$ cat config.mk
export PLATFORM = ihp-sg13g2
export DESIGN_NAME = fetch_buffer_flat
export DESIGN_NICKNAME = d
export VERILOG_FILES = /design/src/rtl/fetch_buffer_pkg.sv /design/src/rtl/fetch_buffer_if.sv /design/src/rtl/fetch_buffer.sv /design/src/flat_wrapper.sv
export SDC_FILE = /design/constraint.sdc
export NUM_CORES = 1
export LEC_CHECK = 0
export ABC_AREA = 1
export ABC_CLOCK_PERIOD_IN_PS = 3100
export BUFFER_PORTS_ARGS = -buffer_cell sg13g2_buf_2
export CAP_MARGIN = 0
export CELL_PAD_IN_SITES_DETAIL_PLACEMENT = 0
export CELL_PAD_IN_SITES_GLOBAL_PLACEMENT = 1
export CORE_AREA = 18 18 239 242
export DETAILED_ROUTE_END_ITERATION = 7
export DIE_AREA = 0 0 257 260
export PLACE_DENSITY_LB_ADDON = 0.1
export REMOVE_ABC_BUFFERS = 1
export SLEW_MARGIN = 25
export SYNTH_ARGS = -nofsm -noshare
export SYNTH_HDL_FRONTEND = slang
export SYNTH_SLANG_ARGS = --single-unit
$ cat constraint.sdc
create_clock -name i_clk -period 3.1 [get_ports i_clk]
set_input_delay 0.155 -clock i_clk [delete_from_list [all_inputs] [get_ports i_clk]]
set_output_delay 0.155 -clock i_clk [all_outputs]
set_load 0.01 [all_outputs]
$ cat src/rtl/fetch_buffer_pkg.sv
// Shared types and constants for the instruction fetch queue.
// XLEN is fixed here because the stored entry type is declared at package scope.
package fetch_pkg;

  localparam int XLEN = 32;
  localparam logic [XLEN-1:0] NOP_INSTR = 32'h0000_0013;

  typedef struct packed {
    logic [XLEN-1:0] pc;
    logic [XLEN-1:0] instr;
  } fetch_entry_t;

endpackage

$ cat src/rtl/fetch_buffer_if.sv
// Fetch-side and decode-side handshake bundle of the fetch buffer.
// The slave modport is the buffer's view; the master modport is the surrounding pipeline's view.
interface fetch_buffer_if;
  import fetch_pkg::*;

  logic            i_fetch_valid;
  logic [XLEN-1:0] i_pc;
  logic [XLEN-1:0] i_instr;
  logic            o_pc_enable;
  logic            i_flush;
  logic            o_valid;
  logic [XLEN-1:0] o_pc;
  logic [XLEN-1:0] o_pc_plus4;
  logic [XLEN-1:0] o_instr;
  logic            i_id_ready;

  modport slave (
    input  i_fetch_valid, i_pc, i_instr, i_flush, i_id_ready,
    output o_pc_enable, o_valid, o_pc, o_pc_plus4, o_instr
  );

  modport master (
    output i_fetch_valid, i_pc, i_instr, i_flush, i_id_ready,
    input  o_pc_enable, o_valid, o_pc, o_pc_plus4, o_instr
  );

endinterface

$ cat src/rtl/fetch_buffer.sv
// Instruction fetch queue: circular buffer of {pc, instr} between the PC register and decode.
// Define FETCH_BUF_BYPASS_EN for a zero-latency pass-through when the queue is empty and decode is ready.
module fetch_buffer
  import fetch_pkg::*;
#(
  parameter int DEPTH = 4
) (
  input  logic           i_clk,
  input  logic           i_reset,
  fetch_buffer_if.slave  bus
);

  localparam int AW = $clog2(DEPTH);
  localparam logic [AW:0] DEPTH_C = (AW + 1)'(DEPTH);

  fetch_entry_t    mem_q [DEPTH];
  logic [AW-1:0]   wr_ptr_q, wr_ptr_d;
  logic [AW-1:0]   rd_ptr_q, rd_ptr_d;
  logic [AW:0]     count_q, count_d;

  logic            not_full;
  logic            stored_valid;
  logic            bypass;
  logic            out_valid;
  logic            pop;
  logic            push;
  logic            mem_wr;
  logic            mem_rd;
  fetch_entry_t    head;
  logic [XLEN-1:0] head_pc;

  assign not_full     = (count_q != DEPTH_C);
  assign stored_valid = (count_q != '0);

`ifdef FETCH_BUF_BYPASS_EN
  assign bypass = ~stored_valid & bus.i_fetch_valid & bus.i_id_ready & ~bus.i_flush;
`else
  assign bypass = 1'b0;
`endif

  assign out_valid = stored_valid | bypass;
  assign pop       = out_valid & bus.i_id_ready & ~bus.i_flush;
  assign push      = bus.i_fetch_valid & (not_full | pop) & ~bus.i_flush;
  // A bypassed fetch is pushed and popped in the same cycle, so it never touches storage.
  assign mem_wr    = push & ~bypass;
  assign mem_rd    = pop & ~bypass;

  always_comb begin
    wr_ptr_d = wr_ptr_q;
    rd_ptr_d = rd_ptr_q;
    count_d  = count_q;
    if (bus.i_flush) begin
      wr_ptr_d = '0;
      rd_ptr_d = '0;
      count_d  = '0;
    end else begin
      if (mem_wr) wr_ptr_d = wr_ptr_q + 1'b1;
      if (mem_rd) rd_ptr_d = rd_ptr_q + 1'b1;
      case ({mem_wr, mem_rd})
        2'b10:   count_d = count_q + 1'b1;
        2'b01:   count_d = count_q - 1'b1;
        default: count_d = count_q;
      endcase
    end
  end

  always_ff @(posedge i_clk) begin
    if (i_reset) begin
      wr_ptr_q <= '0;
      rd_ptr_q <= '0;
      count_q  <= '0;
    end else begin
      wr_ptr_q <= wr_ptr_d;
      rd_ptr_q <= rd_ptr_d;
      count_q  <= count_d;
    end
  end

  always_ff @(posedge i_clk) begin
    if (mem_wr) mem_q[wr_ptr_q] <= '{pc: bus.i_pc, instr: bus.i_instr};
  end

  always_comb begin
    head = mem_q[rd_ptr_q];
    if (bypass) head = '{pc: bus.i_pc, instr: bus.i_instr};
  end

  assign head_pc = out_valid ? head.pc : '0;

  assign bus.o_valid     = out_valid;
  assign bus.o_pc        = head_pc;
  assign bus.o_pc_plus4  = head_pc + XLEN'(4);
  assign bus.o_instr     = out_valid ? head.instr : NOP_INSTR;
  // Decode readiness feeds straight through so the PC can advance while the queue is full.
  assign bus.o_pc_enable = bus.i_flush | not_full | (out_valid & bus.i_id_ready);

endmodule
$ cat src/flat_wrapper.sv
// flat-port wrapper written by rule: the top's interface ports become plain ports
module fetch_buffer_flat import fetch_pkg::*;
#(
  parameter int DEPTH = 4
)
  (i_clk, i_reset, bus_i_fetch_valid, bus_i_pc, bus_i_instr, bus_i_flush, bus_i_id_ready, bus_o_pc_enable, bus_o_valid, bus_o_pc, bus_o_pc_plus4, bus_o_instr);
  fetch_buffer_if bus_i ();
  input  logic i_clk;
  input  logic i_reset;
  input wire logic [$bits(bus_i.i_fetch_valid)-1:0] bus_i_fetch_valid;
  input wire logic [$bits(bus_i.i_pc)-1:0] bus_i_pc;
  input wire logic [$bits(bus_i.i_instr)-1:0] bus_i_instr;
  input wire logic [$bits(bus_i.i_flush)-1:0] bus_i_flush;
  input wire logic [$bits(bus_i.i_id_ready)-1:0] bus_i_id_ready;
  output wire logic [$bits(bus_i.o_pc_enable)-1:0] bus_o_pc_enable;
  output wire logic [$bits(bus_i.o_valid)-1:0] bus_o_valid;
  output wire logic [$bits(bus_i.o_pc)-1:0] bus_o_pc;
  output wire logic [$bits(bus_i.o_pc_plus4)-1:0] bus_o_pc_plus4;
  output wire logic [$bits(bus_i.o_instr)-1:0] bus_o_instr;
  assign bus_i.i_fetch_valid = bus_i_fetch_valid;
  assign bus_i.i_pc = bus_i_pc;
  assign bus_i.i_instr = bus_i_instr;
  assign bus_i.i_flush = bus_i_flush;
  assign bus_i.i_id_ready = bus_i_id_ready;
  assign bus_o_pc_enable = bus_i.o_pc_enable;
  assign bus_o_valid = bus_i.o_valid;
  assign bus_o_pc = bus_i.o_pc;
  assign bus_o_pc_plus4 = bus_i.o_pc_plus4;
  assign bus_o_instr = bus_i.o_instr;
  fetch_buffer #(.DEPTH(DEPTH)) u_core (.i_clk(i_clk), .i_reset(i_reset), .bus(bus_i));
endmodule
After elaboration in Yosys (flattened, before gate mapping)

Memories as Yosys holds them, arrays and structs flattened. A register that Yosys moved wholly into a read port is not among the register bits.
Cells that the tools add are included.

Memories kept: 1
Word-level logic and storage cells: 30
Output and inout bits: 98
Register bits: 7
Input port bits: 69
Bits in writable memories: 256

Memories:

| name         | depth | bits a word | rd ports | clocked after memory_dff | write ports | line               | text |
|---|---|---|---|---|---|---|---|
| u_core.mem_q | 4     | 64          | 1        | 1                        | 1           | fetch_buffer.sv:16 | `fetch_entry_t mem_q [DEPTH];` |

$add $sub $neg: 5
Bitwise operators: 8
Muxes and demuxes: 7
Eq/ne operators: 3
Reductions and logical operators: 3

Operator list:

| kind                                             | number |
|---|---|
| two-way mux 32 bit                               | 2 |
| adder 32 x 3 -> 32 bit, second input constant    | 1 |
| one-hot mux 3 bit (2 select lines)               | 1 |
| adder 2 x 1 -> 2 bit, second input constant      | 2 |
| bitwise AND 1 bit                                | 4 |
| two-way mux 2 bit                                | 2 |
| adder 3 x 1 -> 3 bit, second input constant      | 1 |
| inequality test 3 bit, second input constant     | 1 |
| OR 1 bit                                         | 3 |
| nonzero test 3 bit                               | 1 |
| subtractor 3 x 1 -> 3 bit, second input constant | 1 |
| == test 2 x 1 -> 1 bit, second input constant    | 1 |
| == test 2 bit, second input constant             | 1 |
| two-way mux 1 bit                                | 2 |
| nonzero test 2 bit                               | 1 |
| OR reduction 2 bit                               | 1 |
| NOT 1 bit                                        | 1 |

Depth between registers and ports, before layout

Gate-level depths: netlist (run 1).

Word-level depth: 8
Gate-level depth with buffers: 17
Depth with buffers taken out: 14

Worst setup path after synthesis (run 1)

OpenSTA, ideal clock, no wires.

Path kind: register -> output
From: register with a tool-made name
To: output bus_o_pc_plus4[31]
Path buffers: 3
Arrival time: 1.932 ns
Path slack: 1.013 ns
Required time: 2.945 ns
Cell stages (with the launch flop): 17
Cells stage by stage: dfrbpq_1 -> buf_16 -> inv_16 -> buf_4 -> nand2b_1 -> nand3_1 -> a21oi_1 -> nand4_1 -> nor3_2 -> nand4_1 -> buf_4 -> nor3_2 -> nand4_1 -> nor3_2 -> nand3_1 -> nand2_1 -> nand2_1

RTL lines:

| element   | line               | text |
|---|---|---|
| to (decl) | flat_wrapper.sv:18 | `output wire logic [$bits(bus_i.o_pc_plus4)-1:0] bus_o_pc_plus4;` |

==> impl_metrics.tcl, run 1 <==
set metrics [dict create \
    status "finished, final reports clean" \
    min_to "u_core.mem_q[1][62]$_DFFE_PP_" \
    critPathCaptureType "output port" \
    drcViolationCount 0 \
    cts_tree "built" \
    gp_congestion 0.501 \
    drv_slew 0 \
    hold_viol_final 0 \
    fin_nets 2168 \
    r2r-end "u_core.count_q[2]$_SDFFE_PP0P_" \
    syn_inst 1570 \
    arrival_ps 2680 \
    rsz0062_at_grt "true" \
    grt-ovfl-total 0 \
    hpwl_microns 36200 \
    clock-root-buffer "buf_8" \
    rows 59 \
    core-area_sq_um 49100 \
    via_per_inst 5.30 \
    grt_use_total_pct 8.99 \
    drv_fanout 0 \
    synth_top_flop_cell "dfrbpq_1" \
    clock_skew_ps 7.08 \
    grt_pass1_vias 11411 \
    power_density_nw_per_um2 304 \
    ys_warn_count 1 \
    synth_top_area_share_pct 54.9 \
    critical_path_class "flip-flop to output port" \
    critPathTopFamily "simple AND/OR/NAND/NOR gates" \
    crit_top_cell "nor3_2" \
    syn2layout_area_growth_pct 24.6 \
    drtPass1Iterations 4 \
    ant_nets 0 \
    clock_latency_ps 310 \
    crit_path_max_incr_delay_ps 280 \
    clkSinkCount 265 \
    finalCritPeriodShare_pct 91.5 \
    clock_path_buffers 3 \
    antenna_found_initial 0 \
    mostFrequentLayoutCell "o21ai_1" \
    slowest_stage "dfrbpq_2" \
    ys_ff_latch 265 \
    leakage_nw 1380 \
    drive_above_1_share_pct 11.1 \
    syn_area_per_cell_sq_um 15.0 \
    via_count 11164 \
    ys_seq_area_share_pct 54.9 \
    antenna_cells 0 \
    critical_path.max_fanout 8 \
    final_cell_mix "o21ai_1 (340), nand2_1 (302), tiehi (265)" \
    maxCapViolCount 0 \
    crit_chain "buf_1, nor2_1, nor3_1, nor2_1, nor3_2, nand4_1, nor3_2, nand4_1, buf_4, nor3_2, nand4_1, nor3_2, nand2_1, xnor2_1, buf_2" \
    cts-hold-fix-buffers 0 \
    fp.dieW_microns 257 \
    hold_slack_ps 87.8 \
    wl_per_cell_microns 22.1 \
    clk_pin_slew_ps 30 \
    timing.rr.start "u_core.count_q[0]$_SDFFE_PP0P_" \
    port_buffers 166 \
    whs_path_depth 3 \
    yosysTopAreaCell "dfrbpq_1" \
    numCtsBuffers 43 \
    cp.required_ps 2940 \
    dpl_worst_slack_ps 148 \
    drt_iter0_markers 489 \
    grt_max_degree 9 \
    fin_ws_ps 262 \
    dieArea_sq_um 66800 \
    tap_cells 0 \
    ios 167 \
    cts.htree.levels 3 \
    grt_pass1_wl_microns 72800 \
    worstSetupStartpointType "flip-flop" \
    routed_wl_microns 46600 \
    syn-cell-area_sq_um 23600 \
    max_freq_ghz 0.352 \
    die_y_microns 260 \
    peakVddDrop_mv 6.55 \
    period_needed_ps 2840 \
    min_from "bus_i_pc[30]" \
    synth_cell_types 29 \
    n_fill_cell 2705 \
    ys_top_cells_by_area "dfrbpq_1 (55%), o21ai_1 (13%), nand2_1 (9.3%)" \
    setup_viol 0 \
    worst_pin_slew_ps 329 \
    hold_class "primary input to flip-flop" \
    slew_headroom_pct 86.9 \
    crit_buf_inv 3 \
    initial_core_util_pct 48.1 \
    reg2reg_slack_ps 980 \
    reg2regPathDepth 11 \
]
logic make-up after synthesis:
group / Yosys count / share of synthesized area, %
flip-flops: 265 / 54.9
other: 1 / 0.0307
AND/OR/NAND/NOR: 526 / 17.7
AO/OA/AOI/OAI: 473 / 18.2
XOR/XNOR: 16 / 0.983
buffers and inverters: 289 / 8.09
area by class of cell:
type                    count  area [sq um]  share of cell area [%]
flip-flops and latches    265         13000                    44.1
clock buffers              50          2070                    7.04
clock inverters             1          5.44                  0.0185
multi-input cells        1015          8730                    29.6
repair buffers            331          2720                    9.23
inverters                 178          1010                    3.43
tie cells                 265          1920                    6.53
where the power goes:
group | switching [W] | internal, W
registers | 0.000109 | 0.00509
clock network | 0.00105 | 0.00213
logic | 0.000329 | 0.000251
metal layers:
metal	routed length, microns	GRT usage (%)	vias to the layer above
Metal1	-	-	6097
Metal2	24400	21.4	4947
Metal3	21200	15.1	120
Metal4	903	0.0191	0
Metal5	0	0	-
registers in the layout (all words and copies together), names as in the netlist, named ones only:
signal	count
u_core.mem_q	256
u_core.count_q	3
u_core.rd_ptr_q	2
u_core.wr_ptr_q	2
how the worst max path moves through the flow:
| stage | start | to | slack, ps | depth (start not counted) |
|---|---|---|---|---|
| finish | flip-flop | bus_o_pc_plus4[29] | 260 | 15 |
| global route | flip-flop | bus_o_pc_plus4[29] | 5 | 15 |
| CTS | flip-flop | bus_o_pc_plus4[31] | 40 | 16 |
| detailed placement | flip-flop | bus_o_pc_plus4[31] | 150 | 15 |
| global placement | flip-flop | bus_o_pc_plus4[31] | 240 | 15 |
| floorplan | flip-flop | bus_o_pc_plus4[31] | -490 | 13 |
metrics by stage:
stage / cells / TNS, ps / total power (W) / instance area [sq um] / util (%)
finish: 2105 / 0 / 0.00895 / 29400 / 59.9
global route: 2105 / 0 / 0.00922 / 29400 / 59.9
CTS: 2097 / 0 / 0.00899 / 29400 / 59.8
floorplan: 1723 / -42140 / 0.00561 / 24600 / -
global placement: 2044 / 0 / 0.00579 / 27300 / 55.5
detailed placement: 2044 / 0 / 0.00581 / 27300 / 55.5
worst register-to-register path, delay by kind of cell (launching register included):
family | cells | stage delay [ps]
buffers and inverters | 4 | 830
DFF | 1 | 190
and+or+nand+nor | 7 | 970
timing repair:
action | in CTS | in global routing
pin swaps | 2 | 4
setup buffers | 2 | 8
resized for setup | 0 | 2
setup endpoints to repair | 8 | 12
synth_stat cells, types with 6 or more instances:
cell,n
o21ai_1,340
nand2_1,302
dfrbpq_1,265
inv_1,176
a21oi_1,127
buf_1,102
nand2b_1,80
nor2_1,55
nand3_1,52
nor3_1,12
xnor2_1,10
nor2b_1,8
nand4_1,6
xor2_1,6
Power figures use the tool's default switching activity.
==> run 2: changes to the inputs <==
Settings changed: PLACE_DENSITY set to 0.95, PLACE_DENSITY_LB_ADDON 0.1 to unset.
==> run 2 against run 1 <==
Critical path depth unchanged; combinational power grew 1%; clock skew is 0.88 ps higher; setup slack got worse by 48 ps; sequential power barely moved.
==> impl_metrics.tcl, run 2 (synthesis gave the netlist of run 1 again) <==
set metrics [dict create \
    fin_cells 2102 \
    via_per_inst 5.39 \
    critPathCaptureType "output port" \
    dp_cells 2040 \
    wl_per_cell_microns 22.4 \
    setup_viol 0 \
    final_cell_mix "o21ai_1 (340), nand2_1 (302), tiehi (265)" \
    drcViolationCount 0 \
    arrival_ps 2730 \
    critical_path.max_fanout 8 \
    maxCapViolCount 0 \
    grt_pass1_vias 11386 \
    max_freq_ghz 0.347 \
    initial_core_util_pct 48.1 \
    timing.rr.start "u_core.count_q[0]$_SDFFE_PP0P_" \
    grt_pass1_wl_microns 73300 \
    die_y_microns 260 \
    port_buffers 166 \
    drv_fanout 0 \
    crit_path_max_incr_delay_ps 270 \
    hpwl_microns 36700 \
    clock-root-buffer "buf_8" \
    grt-ovfl-total 0 \
    crit_top_cell "nor3_2" \
    rsz0062_at_grt "false" \
    cp.required_ps 2940 \
    antenna_found_initial 0 \
    ant_nets 0 \
    drtPass1Iterations 5 \
    leakage_nw 1380 \
    hold_class "primary input to flip-flop" \
    finalCritPeriodShare_pct 93.1 \
    drv_slew 0 \
    dpl_cell_area_sq_um 27200 \
    setup-tns-final_ps 0 \
    syn2layout_area_growth_pct 24.5 \
    antenna_cells 0 \
    clock_path_buffers 3 \
    drt_iter0_markers 557 \
    total_power_w 0.00894 \
    grt_max_degree 9 \
    worstSetupStartpointType "flip-flop" \
    multi_input_area_sq_um 8730 \
    reg_top3 "u_core.mem_q (256), u_core.count_q (3)" \
    routed_wl_microns 47100 \
    clkSinkCount 265 \
    n_fill_cell 2700 \
    hold_slack_ps 86.3 \
    cts.htree.levels 3 \
    fp.dieW_microns 257 \
    crit_chain "buf_2, nor2_1, nor3_1, nor2_1, nor3_2, nand4_1, nor3_2, nand4_1, buf_2, nor3_2, nand4_1, nor3_2, buf_1, xor2_1, buf_2" \
    numCtsBuffers 43 \
    worst_pin_slew_ps 511 \
    slowest_stage "dfrbpq_2" \
    peakVddDrop_mv 11.7 \
    tap_cells 0 \
    critical_path_class "flip-flop to output port" \
    core-area_sq_um 49100 \
    gp_congestion 0.518 \
    clock_latency_ps 300 \
    grt_use_total_pct 9.02 \
    final_area_sq_um 29400 \
    rows 59 \
    cts-hold-fix-buffers 0 \
    clk_pin_slew_ps 30 \
    period_needed_ps 2890 \
    via_count 11334 \
    fin_nets 2165 \
    cts_tree "built" \
    top_register "u_core.mem_q" \
    ios 167 \
    largest_reg_flops 256 \
    dieArea_sq_um 66800 \
    hold_viol_final 0 \
    register_area_sq_um 13000 \
    status "finished, final reports clean" \
    mostFrequentLayoutCell "o21ai_1" \
    power_density_nw_per_um2 304 \
    min_from "bus_i_pc[0]" \
    slew_headroom_pct 79.6 \
    drive_above_1_share_pct 11.1 \
    clock_skew_ps 7.96 \
]
[run 2: cell types whose count changed in the layout (fill, tap and decap cells not counted)]
cell,previous run,this run
buf_1,160,156
buf_2,170,172
buf_4,1,0
[run 2: repair_timing]
item,4_1_cts,5_1_grt
setup endpoints to repair,10,14
endpoints found under the hold margin,0,0
resized for setup,0,4
pin swaps,2,7
setup buffers,3,8
gates cloned,0,0
[run 2: critical path: cells and delay by family, from the launching register on]
kind / cells / cell delay, ps
buffers and inverters: 4 / 500
flip-flops: 1 / 270
XOR/XNOR: 1 / 100
AND/OR/NAND/NOR: 10 / 1580
[run 2: path summary, 6_finish.rpt]
path	end	slack, ps	depth (start not counted)
worst min register to register	u_core.mem_q[0][12]$_DFFE_PP_	290	2
worst max-delay path	bus_o_pc_plus4[26]	210	15
worst min-delay path	u_core.mem_q[2][32]$_DFFE_PP_	90	3
worst max register to register	u_core.count_q[2]$_SDFFE_PP0P_	1050	11
[run 2: stage by stage]
step	utilization [%]	worst slack, ps
2_1_floorplan	-	-493
3_3_place_gp	55.5	251
3_5_place_dp	55.5	98.7
4_1_cts	59.7	46.7
5_1_grt	59.9	0.528
6_report	59.9	215
[run 2: layout make-up]
type                    count  area share [%]
clock buffers              50            7.04
multi-input cells        1015            29.7
flip-flops and latches    265            44.1
tie cells                 265            6.54
inverters                 178            3.44
clock inverters             1          0.0185
repair buffers            328            9.15
[run 2: metal layers]
layer   up-vias  GRT usage [%]  wire length [microns]
Metal1     6068              -                      -
Metal5        -              0                      0
Metal2     5053           22.2                  24800
Metal3      213           14.5                  20900
Metal4        0         0.0828                   1360
[run 2: where the power goes]
group | switching, W | internal [W]
registers | 0.000117 | 0.00509
logic | 0.000336 | 0.000251
clock network | 0.00102 | 0.00213
==> run 3: changes to the inputs <==
Settings changed: PLACE_DENSITY 0.95 to unset, PLACE_DENSITY_LB_ADDON set to 0.12, REMOVE_ABC_BUFFERS 1 to unset.
==> run 3 against run 2 <==
Critical path type unchanged; die area is the same; power hardly changed; global-route usage fell by 0.13 points; clock skew grew 0.80 ps; non-clock buffer count fell by 2; critical path depth up 2; first-iteration DRC count fell by 21%; flip-flop and latch count is the same; largest power group unchanged; count of clock-buffer cells in the layout is the same; worst hold slack worse by 3.9 ps; maximum frequency increased by 1.6%.
==> impl_metrics.tcl, run 3 (synthesis gave the netlist of run 1 again) <==
set metrics [dict create \
    status "finished, final reports clean" \
    hold_class "primary input to flip-flop" \
    largest_reg_flops 256 \
    multi_input_area_sq_um 8730 \
    setup_viol 0 \
    crit_path_max_incr_delay_ps 280 \
    r2r-end "u_core.mem_q[1][5]$_DFFE_PP_" \
    die_y_microns 260 \
    ios 167 \
    fp.dieW_microns 257 \
    rows 59 \
    clock_latency_ps 310 \
    cts.htree.levels 3 \
    timing.rr.start "u_core.count_q[0]$_SDFFE_PP0P_" \
    reg_top3 "u_core.mem_q (256), u_core.count_q (3)" \
    n_fill_cell 2721 \
    crit_chain "buf_2, nor2_1, nor3_1, nor2_1, nor3_2, nand4_1, nor3_2, nand4_1, buf_4, nor3_2, buf_8, nand4_1, buf_2, nor3_2, nand2_1, xnor2_1, buf_2" \
    clock-root-buffer "buf_8" \
    maxCapViolCount 0 \
    final_cell_mix "o21ai_1 (340), nand2_1 (302), tiehi (265)" \
    critical_path_class "flip-flop to output port" \
    numCtsBuffers 43 \
    postLayoutCoreUtil_pct 59.9 \
    dpl_cell_area_sq_um 27300 \
    initial_core_util_pct 48.1 \
    cts-hold-fix-buffers 0 \
    drive_above_1_share_pct 11.4 \
    antenna_found_initial 0 \
    reg2reg_slack_ps 1210 \
    tap_cells 0 \
    dieArea_sq_um 66800 \
    power_frac_comb_pct 6.5 \
    cp.required_ps 2940 \
    slowest_stage "dfrbpq_2" \
    ant_nets 0 \
    switching_share_pct 16.6 \
    drtPass1Iterations 4 \
    crit_top_cell "nor3_2" \
    leakage_nw 1380 \
    grt_use_total_pct 8.89 \
    via_per_inst 5.30 \
    grt-ovfl-total 0 \
    antenna_cells 0 \
    p_int_w 0.00746 \
    syn2layout_area_growth_pct 24.6 \
    wl_per_cell_microns 21.8 \
    worstSetupStartpointType "flip-flop" \
    wl_metal4_microns 297 \
    hold_viol_final 0 \
    max_freq_ghz 0.352 \
    power_switching_w 0.00148 \
    critPathCaptureType "output port" \
    core-area_sq_um 49100 \
    slew_headroom_pct 84.3 \
    critPathCapture "bus_o_pc_plus4[29]" \
    drt_iter0_markers 442 \
    finalCritPeriodShare_pct 91.6 \
    top_register "u_core.mem_q" \
    rsz0062_at_grt "false" \
    period_needed_ps 2840 \
    final_area_sq_um 29400 \
    peakVddDrop_mv 6.63 \
    setup-tns-final_ps 0 \
    power_density_nw_per_um2 304 \
    clk_pin_slew_ps 30 \
    clock_skew_ps 8.77 \
    clkSinkCount 265 \
    grt_max_degree 9 \
    grt_pass1_wl_microns 72300 \
    drcViolationCount 0 \
    routed_wl_microns 45800 \
    wl_metal3_microns 20600 \
    mostFrequentLayoutCell "o21ai_1" \
    reg2regPathDepth 11 \
    wl_metal2_microns 24900 \
    fin_nets 2163 \
    seqPwrFrac_pct 58.1 \
    port_buffers 166 \
    drv_slew 0 \
    hpwl_microns 35600 \
    arrival_ps 2680 \
    clock_path_buffers 3 \
    grt_pass1_vias 11452 \
    cts_tree "built" \
    gp_congestion 0.528 \
    register_area_sq_um 13000 \
    via_count 11120 \
    pwr-share-clk_pct 35.5 \
    worst_pin_slew_ps 394 \
    critical_path.max_fanout 8 \
    drv_fanout 0 \
]
## run 3: cell count changes in the layout (fill, tap and decap cells not counted), sizes merged
cell,delta
buf,-2
## run 3: per-layer routing
metal	vias to the layer above	part of all wire (%)	track usage, %
Metal5	-	0	0
Metal4	0	0.65	0
Metal3	87	45	14.8
Metal2	4942	54	21.3
Metal1	6091	-	-
## run 3: layout make-up
cell class	count	area share (%)
clock buffer	50	7.04
clock inverter	1	0.0185
inverter	178	3.43
multi-input combinational	1015	29.7
sequential	265	44.1
tie	265	6.53
timing repair buffer	326	9.19
## run 3: power groups by stage
stage          combinational [W]  sequential, W  clock, W
2_1_floorplan           0.000410        0.00519         0
3_3_place_gp            0.000559        0.00523         0
3_5_place_dp            0.000572        0.00523         0
4_1_cts                 0.000576        0.00520   0.00321
5_1_grt                 0.000659        0.00522   0.00333
6_report                0.000577        0.00520   0.00317
## run 3: per-stage QoR
step / power (W) / setup WS, ps / hold slack [ps] / cells
6_report: 0.00895 / 261 / 82.4 / 2100
5_1_grt: 0.00921 / 4.62 / 59.6 / 2100
4_1_cts: 0.00898 / 42.2 / 55.1 / 2095
3_5_place_dp: 0.00581 / 26.8 / 279 / 2041
3_3_place_gp: 0.00579 / 125 / 275 / 2041
2_1_floorplan: 0.00560 / 1010 / 266 / 1834
## run 3: worst max-delay path: cells and delay by family, from the launching register on
kind | cells | cell delay, ps
DFF | 1 | 280
xor gates and xnor gates | 1 | 110
buffers and inverters | 5 | 590
and+or+nand+nor | 11 | 1420
## run 3: worst min-delay path by stage
stage                             startpoint                       endpoint  slack (ps)  cells past startpoint
2_1_floorplan  u_core.mem_q[0][10]$_DFFE_PP_  u_core.mem_q[0][10]$_DFFE_PP_         270                      2
3_3_place_gp   u_core.mem_q[1][10]$_DFFE_PP_  u_core.mem_q[1][10]$_DFFE_PP_         280                      2
3_5_place_dp    u_core.mem_q[1][2]$_DFFE_PP_   u_core.mem_q[1][2]$_DFFE_PP_         280                      2
4_1_cts                         bus_i_pc[11]  u_core.mem_q[0][43]$_DFFE_PP_          60                      3
5_1_grt                      bus_i_instr[21]  u_core.mem_q[2][21]$_DFFE_PP_          60                      3
6_report                        bus_i_pc[11]  u_core.mem_q[0][43]$_DFFE_PP_          80                      3
## run 3: repair_timing
item,in CTS,in global routing
setup buffers,3,5
resized for setup,1,5
pin swaps,2,4
setup endpoints to repair,12,11
